**config.mk**
```make
export PLATFORM = ihp-sg13g2
export DESIGN_NAME = fetch_sequencer_flat
export DESIGN_NICKNAME = d
export VERILOG_FILES = /design/src/rtl/fetch_sequencer_if.sv /design/src/rtl/fetch_sequencer.sv /design/src/flat_wrapper.sv
export SDC_FILE = /design/constraint.sdc
export NUM_CORES = 1
export LEC_CHECK = 0
export BUFFER_PORTS_ARGS = -buffer_cell sg13g2_buf_2
export CAP_MARGIN = 20
export CORE_ASPECT_RATIO = 1.4
export CORE_MARGIN = 25
export CORE_UTILIZATION = 50
export CTS_BUF_LIST = sg13g2_buf_4 sg13g2_buf_8
export DETAILED_ROUTE_END_ITERATION = 10
export MAX_ROUTING_LAYER = Metal4
export PLACE_DENSITY = 0.83
export SLEW_MARGIN = 20
export SYNTH_ARGS = -nofsm -noshare
export SYNTH_HDL_FRONTEND = slang
export SYNTH_SLANG_ARGS = --single-unit
```
**constraint.sdc**
```tcl
create_clock -name CLK -period 1.9 [get_ports CLK]
set_input_delay 0.38 -clock CLK [delete_from_list [all_inputs] [get_ports CLK]]
set_output_delay 0.38 -clock CLK [all_outputs]
set_load 0.02 [all_outputs]
```
**src/rtl/fetch_sequencer_if.sv**
```systemverilog
// Fetch-stage bundle: instruction-memory port, pipeline control inputs and IF/ID outputs.
// The slave modport is the fetch sequencer. The master modport is the surrounding core and memory.
interface fetch_sequencer_if #(
   parameter int PC_WIDTH    = 8,
   parameter int INSTR_WIDTH = 16
);
   logic                   load_done;
   logic [INSTR_WIDTH-1:0] instruction;
   logic                   stall;
   logic                   branch_taken;
   logic [PC_WIDTH-1:0]    branch_target;
   logic                   halt;
   logic [PC_WIDTH-1:0]    program_counter;
   logic [INSTR_WIDTH-1:0] if_instruction;
   logic [PC_WIDTH-1:0]    if_pc;
   logic                   if_valid;
   logic                   running;
   logic                   pc_fault;

   modport slave (
      input  load_done, instruction, stall, branch_taken, branch_target, halt,
      output program_counter, if_instruction, if_pc, if_valid, running, pc_fault
   );

   modport master (
      output load_done, instruction, stall, branch_taken, branch_target, halt,
      input  program_counter, if_instruction, if_pc, if_valid, running, pc_fault
   );
endinterface

```
**src/rtl/fetch_sequencer.sv**
```systemverilog
// Instruction-fetch stage. It waits for the memory load, then streams one word per cycle into the IF/ID register.
// It also handles stall, branch redirect and flush, halt, and out-of-range branch targets.
module fetch_sequencer #(
   parameter int PC_WIDTH    = 8,
   parameter int INSTR_WIDTH = 16,
   parameter int RESET_PC    = 0,
   parameter int LAST_ADDR   = 31
) (
   input  logic              CLK,
   input  logic              RST,
   fetch_sequencer_if.slave  bus
);
   localparam logic [PC_WIDTH-1:0] RESET_V = PC_WIDTH'(RESET_PC);
   localparam logic [PC_WIDTH-1:0] LAST_V  = PC_WIDTH'(LAST_ADDR);

   typedef enum logic [1:0] {
      WAIT_LOAD = 2'd0,
      RUN       = 2'd1,
      HALTED    = 2'd2
   } state_t;

   state_t                 r_state;
   state_t                 w_state_nxt;
   logic [PC_WIDTH-1:0]    r_pc;
   logic [INSTR_WIDTH-1:0] r_if_instr;
   logic [PC_WIDTH-1:0]    r_if_pc;
   logic                   r_if_valid;
   logic                   r_pc_fault;
   logic                   w_running;
   logic                   w_target_ok;
   logic [PC_WIDTH-1:0]    w_pc_seq;

   assign w_target_ok = (bus.branch_target <= LAST_V);
   // Wrap by address compare, so memories smaller than 2**PC_WIDTH work.
   assign w_pc_seq    = (r_pc == LAST_V) ? '0 : r_pc + 1'b1;

   always_ff @(posedge CLK or posedge RST) begin
      if (RST) r_state <= WAIT_LOAD;
      else     r_state <= w_state_nxt;
   end

   always_comb begin
      w_state_nxt = r_state;
      case (r_state)
         WAIT_LOAD: if (bus.load_done) w_state_nxt = RUN;
         RUN: begin
            if (bus.halt)            w_state_nxt = HALTED;
            else if (!bus.load_done) w_state_nxt = WAIT_LOAD;
         end
         HALTED:    w_state_nxt = HALTED;
         default:   w_state_nxt = WAIT_LOAD;
      endcase
   end

   always_comb begin
      w_running = (r_state == RUN);
   end

   // Datapath. The branch redirect outranks stall, so a flush is never lost behind a stalled decoder.
   always_ff @(posedge CLK or posedge RST) begin
      if (RST) begin
         r_pc       <= RESET_V;
         r_if_instr <= '0;
         r_if_pc    <= '0;
         r_if_valid <= 1'b0;
         r_pc_fault <= 1'b0;
      end else begin
         r_pc_fault <= 1'b0;
         case (r_state)
            RUN: begin
               if (bus.halt) begin
                  r_if_valid <= 1'b0;
               end else if (!bus.load_done) begin
                  r_pc       <= RESET_V;
                  r_if_valid <= 1'b0;
               end else if (bus.branch_taken) begin
                  r_if_valid <= 1'b0;
                  if (w_target_ok) begin
                     r_pc <= bus.branch_target;
                  end else begin
                     r_pc       <= RESET_V;
                     r_pc_fault <= 1'b1;
                  end
               end else if (!bus.stall) begin
                  r_if_instr <= bus.instruction;
                  r_if_pc    <= r_pc;
                  r_if_valid <= 1'b1;
                  r_pc       <= w_pc_seq;
               end
            end
            HALTED: begin
               r_if_valid <= 1'b0;
            end
            default: begin
               r_pc       <= RESET_V;
               r_if_valid <= 1'b0;
            end
         endcase
      end
   end

   assign bus.program_counter = r_pc;
   assign bus.if_instruction  = r_if_instr;
   assign bus.if_pc           = r_if_pc;
   assign bus.if_valid        = r_if_valid;
   assign bus.running         = w_running;
   assign bus.pc_fault        = r_pc_fault;
endmodule

```
**src/flat_wrapper.sv**
```systemverilog
// flat-port wrapper written by rule: the top's interface ports become plain ports
module fetch_sequencer_flat 
#(
   parameter int PC_WIDTH    = 8,
   parameter int INSTR_WIDTH = 16,
   parameter int RESET_PC    = 0,
   parameter int LAST_ADDR   = 31
)
  (CLK, RST, bus_load_done, bus_instruction, bus_stall, bus_branch_taken, bus_branch_target, bus_halt, bus_program_counter, bus_if_instruction, bus_if_pc, bus_if_valid, bus_running, bus_pc_fault);
  fetch_sequencer_if #(.PC_WIDTH(PC_WIDTH), .INSTR_WIDTH(INSTR_WIDTH)) bus_i ();
  input  logic CLK;
  input  logic RST;
  input wire logic [$bits(bus_i.load_done)-1:0] bus_load_done;
  input wire logic [$bits(bus_i.instruction)-1:0] bus_instruction;
  input wire logic [$bits(bus_i.stall)-1:0] bus_stall;
  input wire logic [$bits(bus_i.branch_taken)-1:0] bus_branch_taken;
  input wire logic [$bits(bus_i.branch_target)-1:0] bus_branch_target;
  input wire logic [$bits(bus_i.halt)-1:0] bus_halt;
  output wire logic [$bits(bus_i.program_counter)-1:0] bus_program_counter;
  output wire logic [$bits(bus_i.if_instruction)-1:0] bus_if_instruction;
  output wire logic [$bits(bus_i.if_pc)-1:0] bus_if_pc;
  output wire logic [$bits(bus_i.if_valid)-1:0] bus_if_valid;
  output wire logic [$bits(bus_i.running)-1:0] bus_running;
  output wire logic [$bits(bus_i.pc_fault)-1:0] bus_pc_fault;
  assign bus_i.load_done = bus_load_done;
  assign bus_i.instruction = bus_instruction;
  assign bus_i.stall = bus_stall;
  assign bus_i.branch_taken = bus_branch_taken;
  assign bus_i.branch_target = bus_branch_target;
  assign bus_i.halt = bus_halt;
  assign bus_program_counter = bus_i.program_counter;
  assign bus_if_instruction = bus_i.if_instruction;
  assign bus_if_pc = bus_i.if_pc;
  assign bus_if_valid = bus_i.if_valid;
  assign bus_running = bus_i.running;
  assign bus_pc_fault = bus_i.pc_fault;
  fetch_sequencer #(.PC_WIDTH(PC_WIDTH), .INSTR_WIDTH(INSTR_WIDTH), .RESET_PC(RESET_PC), .LAST_ADDR(LAST_ADDR)) u_core (.CLK(CLK), .RST(RST), .bus(bus_i));
endmodule
```
==> impl_metrics.ini, run 1 <==
[clock_tree]
cts_buffers = 9
cts.sinks = 36
cts_max_level = 3
clk_latency_ns = 0.21
clock-root-buffer = buf_4
path_clk_slew_ns = 0.04
cts_hold_buffers = 0
ctsResizeCount = 0
clockBufferDepth = 2
cts_setup_buffers = 0
cts_tree = done

[grt]
grt_use_metal2_pct = 13.2
antenna_found_initial = 0
metal4_usage_pct = 0
grt_usage_pct = 7.21
grt_max_degree = 9
grt_pass1_wl_mm = 8.87
gr-total-overflow = 0
grt_pass1_vias = 1287
grt.busiest_layer = Metal2
gr-usage-metal3_pct = 8.19

[placed_design]
gp_congestion = 0.695
dp.final_hpwl_mm = 5.08
placed_cells = 196
io_buffers = 64

[finish]
synthToLayoutAreaGrowth_pct = 25.1
layout.nets = 237
fin_cells = 209
fin_util_pct = 65.3
insertedDiodeCount = 0
drive_gt1_share_pct = 37.8

[power_and_ir_drop]
p_comb_share_pct = 20.2
p_leak_nw = 142
power_frac_clock_pct = 16.5
max-vdd-ir-drop_uv = 3500
sw_frac_of_total_pct = 21.5
seqPwrFrac_pct = 63.3
p_int_w = 0.00164
p_per_area_nw_per_um2 = 580
power_switching_w = 0.000449

[die]
core_um2 = 5510
taps = 0
die_w_um = 114
ios = 65
dieArea_um2 = 15900
die_h_um = 140
rows = 23
start_util_pct = 52.2

[detailed_routing]
viasPerCell = 5.84
vias = 1221
drc = 0
dr.pass1.iters = 4
wire_per_inst_um = 28.9
antenna_left = 0
dr.first_iter.drc_count = 49
finalWirelength_mm = 6.04

[timing]
setup_tns_ns = 0
slew_headroom_pct = 85.0
finalSetupViolCount = 0
finalHoldWorstSlack_ns = 0.306
max_freq_mhz = 733
tightest_slew_ns = 0.376
finalCritPeriodShare_pct = 71.8
drv_fanout = 0
finalHoldViolations = 0
fin_crit_ns = 1.36
maxSlewViolCount = 0
rsz0062_at_grt = false
fin_skew_ns = 0.00367

[min_path]
hold_depth = 2
min_delay_worst_endpoint = u_core.bus.if_valid
hp-class = reg2reg
hold_path.startpoint = u_core.bus.if_valid

[worst_setup_path]
path_max_fanout = 7
cp-start-kind = flip-flop
critPathSlowestCell = nor4_2
cp-end-kind = flip-flop
rr_worst_depth = 4
path_depth = 4
max_stage_delay_ns = 0.35
critPathRequiredTime_ns = 1.99
rrSetupSlack_ns = 0.54
r2r_start = u_core.r_state[1]
worstPathCellList = nand3b_1 -> nor4_2 -> buf_1 -> mux2_1
worstPathArrival_ns = 1.46
r2r-end = u_core.bus.if_instruction[6]
critPathKind = reg2reg
critPathBufInv = 1
critical-path-top-delay-family = simple AND/OR/NAND/NOR gates

[synth]
yosysMostFrequentCell = dfrbpq_1
avgSynthCellArea_um2 = 23.0
synth_area_leader_cell = dfrbpq_1
netlist_area_um2 = 2870
syn_nets = 155
syn_inst = 125
ys_seq_elements = 36
netlist.area_leader.share_pct = 61.4
ys_top_cells_by_count = 36 x dfrbpq_1, 24 x mux2_1, 14 x o21ai_1
yosysSeqAreaShare_pct = 61.4
synth_warnings = 1
yosysUniqueCellTypes = 24
synth-main-ff-cell = dfrbpq_1
synth_area_leaders = dfrbpq_1 61%, mux2_1 15%, o21ai_1 4.4%

[outcome]
status = completed

[job]
max_cap_viol_count = 0
-- how the worst max path moves through the flow --
stage                      startpoint                           end  slack [ns]
floorplan                         RST  u_core.bus.if_instruction[0]        0.69
global placement        bus_load_done  u_core.bus.if_instruction[3]        0.41
detailed placement      bus_load_done  u_core.bus.if_instruction[6]        0.31
CTS                 u_core.r_state[1]  u_core.bus.if_instruction[6]        0.52
global route        u_core.r_state[1]  u_core.bus.if_instruction[6]        0.39
finish              u_core.r_state[1]  u_core.bus.if_instruction[6]        0.54
-- state kept, by name, summed over array words and instances, names as in the netlist --
name,flops
u_core.bus.pc_fault,1
u_core.bus.if_valid,1
u_core.bus.if_pc,8
u_core.r_state,2
u_core.bus.if_instruction,16
u_core.bus.program_counter,8
-- worst min-delay path: stages (launching register included) --
cell      delay [ns]
dfrbpq_1        0.18
nor2b_1         0.06
nor3_1          0.04
-- final cells by class --
| class | count | area [µm²] |
|---|---|---|
| Inverter | 3 | 16.3 |
| Clock inverter | 4 | 21.8 |
| Multi-Input combinational cell | 82 | 1000 |
| Timing Repair Buffer | 75 | 664 |
| Sequential cell | 36 | 1760 |
| Fill cell | 267 | 1910 |
| Clock buffer | 9 | 131 |
-- layout by cell type, fill, tap and decap left out, drive strengths merged --
cell	n
mux2	24
nand3b	2
nor3	3
and4	2
nand3	2
nor2	8
nor2b	4
a22oi	3
inv	7
and2	3
a21o	2
nand4	1
o21ai	14
nor4	2
and3	1
nand2b	3
a21oi	3
buf	84
nand2	5
dfrbpq	36
-- cell families after synthesis --
kind of cell | after synthesis | synth area share, %
AO/OA/AOI/OAI | 22 | 7.45
buffers and inverters | 7 | 3.85
flip-flops | 36 | 61.4
multiplexers | 24 | 15.2
AND/OR/NAND/NOR | 36 | 12.2
-- metrics by stage --
step	instance area, µm²	power [W]	worst slack [ns]
finish	3600	0.00209	0.536
floorplan	2870	0.00158	0.687
global placement	3440	0.00174	0.407
CTS	3600	0.00211	0.523
global route	3600	0.00217	0.392
detailed placement	3440	0.00176	0.313
-- per-layer routing --
metal | routed length, µm | vias to the layer above
Metal1 | - | 643
Metal2 | 3160 | 562
Metal3 | 2820 | 16
Metal4 | 60 | 0
Metal5 | 0 | -
-- power groups by stage --
stage	registers, W	clock network [W]	logic [W]
finish	0.00132	0.000344	0.000421
global route	0.00133	0.000380	0.000458
CTS	0.00132	0.000352	0.000432
detailed placement	0.00133	0	0.000430
global placement	0.00133	0	0.000416
floorplan	0.00141	0	0.000174
No activity file was read; power rests on OpenSTA's default activity.
==> inputs of run 2 (changes only) <==
==> constraint.sdc (replaced) <==
create_clock -name CLK -period 1.42 [get_ports CLK]
set_input_delay 0.284 -clock CLK [delete_from_list [all_inputs] [get_ports CLK]]
set_output_delay 0.284 -clock CLK [all_outputs]
set_load 0.02 [all_outputs]
==> impl_metrics.ini, run 2 (synthesis results as in run 1) <==
[grt]
grt_pass1_vias = 1270
gr-total-overflow = 0
grt_pass1_wl_mm = 8.83
grt_usage_pct = 7.23
antenna_found_initial = 0
grt_max_degree = 9

[job]
max_cap_viol_count = 0

[clock_tree]
cts_buffers = 9
ctsResizeCount = 0
clockBufferDepth = 2
cts_hold_buffers = 0
clock-root-buffer = buf_4
cts.sinks = 36
path_clk_slew_ns = 0.04
cts_tree = done
cts_max_level = 3
cts_setup_buffers = 0
clk_latency_ns = 0.21

[detailed_routing]
wire_per_inst_um = 28.5
dr.pass1.iters = 4
finalWirelength_mm = 6.04
antenna_left = 0
viasPerCell = 5.80
vias = 1229
dr.first_iter.drc_count = 104
drc = 0

[finish]
layout_commonest_cell = buf_2
synthToLayoutAreaGrowth_pct = 25.8
fin_util_pct = 65.6
layout.nets = 240
drive_gt1_share_pct = 36.8
insertedDiodeCount = 0
layout_common_cells = 65 x buf_2, 36 x dfrbpq_1, 24 x mux2_1, 14 x o21ai_1, 13 x buf_1
largest_reg_flops = 16

[power_and_ir_drop]
p_per_area_nw_per_um2 = 773
p_leak_nw = 138
max-vdd-ir-drop_uv = 5100

[worst_setup_path]
critPathKind = reg2reg
rrSetupSlack_ns = 0.14
r2r_start = u_core.r_state[1]
critPathRequiredTime_ns = 1.51
worstPathArrival_ns = 1.37
cp-start-kind = flip-flop
path_max_fanout = 8
rr_worst_depth = 4
r2r-end = u_core.bus.if_instruction[15]
cp-end-kind = flip-flop

[outcome]
status = completed

[timing]
slew_headroom_pct = 90.1
max_freq_mhz = 784
fin_crit_ns = 1.28
tightest_slew_ns = 0.249
rsz0062_at_grt = false
drv_fanout = 0
fin_skew_ns = 0.00461
setup_tns_ns = 0
maxSlewViolCount = 0
finalHoldViolations = 0
finalCritPeriodShare_pct = 89.8
finalSetupViolCount = 0

[die]
rows = 23
ios = 65
taps = 0
core_um2 = 5510
dieArea_um2 = 15900
die_w_um = 114
die_h_um = 140
start_util_pct = 52.2

[min_path]
hold_path.startpoint = bus_halt
hp-class = in2reg
min_delay_worst_endpoint = u_core.bus.if_valid
hold_depth = 2

[placed_design]
gp_congestion = 0.703
io_buffers = 64
dp.final_hpwl_mm = 5.08
==> run 2: cell types whose count changed in the layout (fill, tap and decap cells not counted), sizes merged <==
cell,change
buf,+3
==> run 2: per-stage QoR <==
| stage | hold WS (ns) | cells | power, W | instance area, µm² | setup WS, ns |
|---|---|---|---|---|---|
| global placement | 0.295 | 199 | 0.00233 | 3460 | 0.128 |
| CTS | 0.218 | 212 | 0.00282 | 3620 | 0.134 |
| detailed placement | 0.298 | 199 | 0.00236 | 3460 | 0.0170 |
| floorplan | 0.310 | 125 | 0.00212 | 2870 | 0.303 |
| finish | 0.227 | 212 | 0.00279 | 3620 | 0.144 |
| global route | 0.214 | 212 | 0.00291 | 3620 | 0.0257 |
==> run 2: layout make-up <==
class	count	area (µm²)
fillers	275	1890
flip-flops and latches	36	1760
multi-input cells	82	1000
repair buffers	78	684
clock buffers	9	131
clock inverters	4	21.8
inverters	3	16.3
==> run 2: how the worst max path moves through the flow <==
stage | slack, ns | end | from | cells past startpoint
global placement | 0.13 | u_core.bus.if_instruction[15] | bus_load_done | 5
CTS | 0.13 | u_core.bus.if_instruction[15] | u_core.r_state[1] | 4
detailed placement | 0.02 | u_core.bus.if_instruction[15] | bus_load_done | 5
finish | 0.14 | u_core.bus.if_instruction[15] | u_core.r_state[1] | 4
global route | 0.03 | u_core.bus.if_instruction[15] | u_core.r_state[1] | 4
floorplan | 0.30 | u_core.bus.if_instruction[0] | RST | 1
==> run 2: layer usage <==
| metal | up-vias | track usage (%) | wire (µm) |
|---|---|---|---|
| Metal5 | - | - | 0 |
| Metal4 | 0 | 0 | 123 |
| Metal3 | 33 | 8.10 | 2740 |
| Metal2 | 547 | 13.4 | 3180 |
| Metal1 | 649 | - | - |
==> run 2: report_power, final <==
group	switching [W]	internal [W]	total, W
combinational	0.000308	0.000266	0.000573
clock	0.000220	0.000240	0.000460
sequential	0.0000754	0.00169	0.00176
total	0.000603	0.00219	0.00279
==> run 2: critical path, cell delays in order (launching register included) <==
cell and delay (ns):
dfrbpq_1 0.21, nand3b_1 0.22, nor4_2 0.24, buf_1 0.26, mux2_1 0.22
==> inputs of run 3 (changes only) <==
--- a/config.mk
+++ b/config.mk
@@ -9,11 +9,11 @@
 export CAP_MARGIN = 20
 export CORE_ASPECT_RATIO = 1.4
 export CORE_MARGIN = 25
-export CORE_UTILIZATION = 50
-export CTS_BUF_LIST = sg13g2_buf_4 sg13g2_buf_8
+export CORE_UTILIZATION = 49
+export CTS_BUF_LIST = sg13g2_buf_16
 export DETAILED_ROUTE_END_ITERATION = 10
 export MAX_ROUTING_LAYER = Metal4
-export PLACE_DENSITY = 0.83
+export PLACE_DENSITY = 0.81
 export SLEW_MARGIN = 20
 export SYNTH_ARGS = -nofsm -noshare
 export SYNTH_HDL_FRONTEND = slang
==> impl_metrics.ini, run 3 (synthesis results as in run 1) <==
[outcome]
status = completed

[timing]
fin_crit_ns = 1.24
finalHoldViolations = 0
finalHoldWorstSlack_ns = 0.285
max_freq_mhz = 807
tightest_slew_ns = 0.223
drv_fanout = 0
setup_tns_ns = 0
maxSlewViolCount = 0
finalCritPeriodShare_pct = 87.3
slew_headroom_pct = 91.1
finalSetupViolCount = 0
worst_slack_ns = 0.180
fin_skew_ns = 0.00299
rsz0062_at_grt = false

[grt]
grt_max_degree = 9
grt_pass1_wl_mm = 9.59
grt_pass1_vias = 1305
antenna_found_initial = 0
grt_usage_pct = 7.96
gr-total-overflow = 0

[job]
max_cap_viol_count = 0

[power_and_ir_drop]
p_leak_nw = 138
max-vdd-ir-drop_uv = 4490
p_per_area_nw_per_um2 = 922

[finish]
layout_commonest_cell = buf_2
synthToLayoutAreaGrowth_pct = 36.2
layout_common_cells = 67 x buf_2, 36 x dfrbpq_1, 24 x mux2_1, 14 x o21ai_1, 9 x buf_16
insertedDiodeCount = 0
fin_cells = 210
final_area_um2 = 3920
largest_reg_flops = 16
drive_gt1_share_pct = 39.0
layout.nets = 238

[worst_setup_path]
cpMostUsedCell = o21ai_1
critPathBufInv = 1
path_max_fanout = 8
critical-path-top-delay-family = simple AND/OR/NAND/NOR gates
cp-start-kind = flip-flop
worstPathArrival_ns = 1.27
path_depth = 6
critPathRequiredTime_ns = 1.45
critPathKind = reg2reg
rr_worst_depth = 6
critPathSlowestCell = nand3b_1
worstPathCellList = nand3b_1 -> nor2_2 -> a21o_2 -> buf_1 -> o21ai_1 -> o21ai_1
cp-end-kind = flip-flop
max_stage_delay_ns = 0.22

[detailed_routing]
highest_layer = Metal4
wl_metal2_mm = 3.65
viasPerCell = 5.87
vias = 1232
metal4_length_um = 78
drc = 0
dr_wl_metal3_mm = 2.77
dr.pass1.iters = 5
finalWirelength_mm = 6.51
dr.first_iter.drc_count = 75
wire_per_inst_um = 31.0
antenna_left = 0

[clock_tree]
cts.sinks = 36
cts_buffers = 9
clockBufferDepth = 2
clk_latency_ns = 0.16
cts_tree = done
cts_max_level = 3
clock-root-buffer = buf_16
path_clk_slew_ns = 0.02
ctsResizeCount = 0
cts_setup_buffers = 0
cts_hold_buffers = 0

[die]
taps = 0
dieArea_um2 = 16100
die_w_um = 115
ios = 65
rows = 23
core_um2 = 5550
die_h_um = 141
start_util_pct = 51.8

[placed_design]
io_buffers = 64
place_ws_ns = 0.0991
placed_cells = 197
placed_cell_area_um2 = 3490
gp_congestion = 0.716
dp.final_hpwl_mm = 5.22

[min_path]
hp-class = in2reg
hold_depth = 2
[run 3: cell count changes in the layout (fill, tap and decap cells not counted)]
| cell | previous run | this run |
|---|---|---|
| buf_1 | 13 | 7 |
| buf_4 | 9 | 0 |
| buf_2 | 65 | 67 |
| buf_16 | 0 | 9 |
| buf_8 | 0 | 2 |
[run 3: layer usage]
| metal | GRT usage, % | vias up |
|---|---|---|
| Metal5 | - | - |
| Metal2 | 15.1 | 572 |
| Metal4 | 0 | 0 |
| Metal3 | 8.60 | 14 |
| Metal1 | - | 646 |
[run 3: worst paths after layout]
check,endpoint,startpoint,slack (ns)
max in group asynchronous,u_core.bus.if_pc[6],RST,0.62
max reg2reg,u_core.bus.program_counter[7],u_core.r_state[1],0.18
min reg2reg,u_core.bus.if_valid,u_core.bus.if_valid,0.30
min,u_core.bus.if_valid,bus_halt,0.28
min in group asynchronous,u_core.bus.if_instruction[7],RST,0.51
max,u_core.bus.program_counter[7],u_core.r_state[1],0.18
[run 3: final cells by class]
type                       count  area [µm²]
sequential                    36        1760
clock buffer                   9         408
clock inverter                 4        21.8
inverter                       3        16.3
fill                         239        1630
multi-input combinational     82        1000
timing repair buffer          76         706
[run 3: worst register-to-register path, stage delays in order, from the launching register on]
cell and delay [ns]:
dfrbpq_1 0.21, nand3b_1 0.22, nor2_2 0.17, a21o_2 0.20
buf_1 0.17, o21ai_1 0.10, o21ai_1 0.05
[run 3: report_power, final]
| group | internal [W] | switching, W |
|---|---|---|
| combinational | 0.000269 | 0.000306 |
| sequential | 0.00169 | 0.0000793 |
| clock | 0.000927 | 0.000337 |
| total | 0.00289 | 0.000722 |
[run 3: stage by stage]
step / power [W] / utilization (%)
finish: 0.00361 / 70.5
global route: 0.00373 / 70.5
CTS: 0.00363 / 70.5
detailed placement: 0.00236 / 62.8
global placement: 0.00234 / 62.8
floorplan: 0.00212 / -
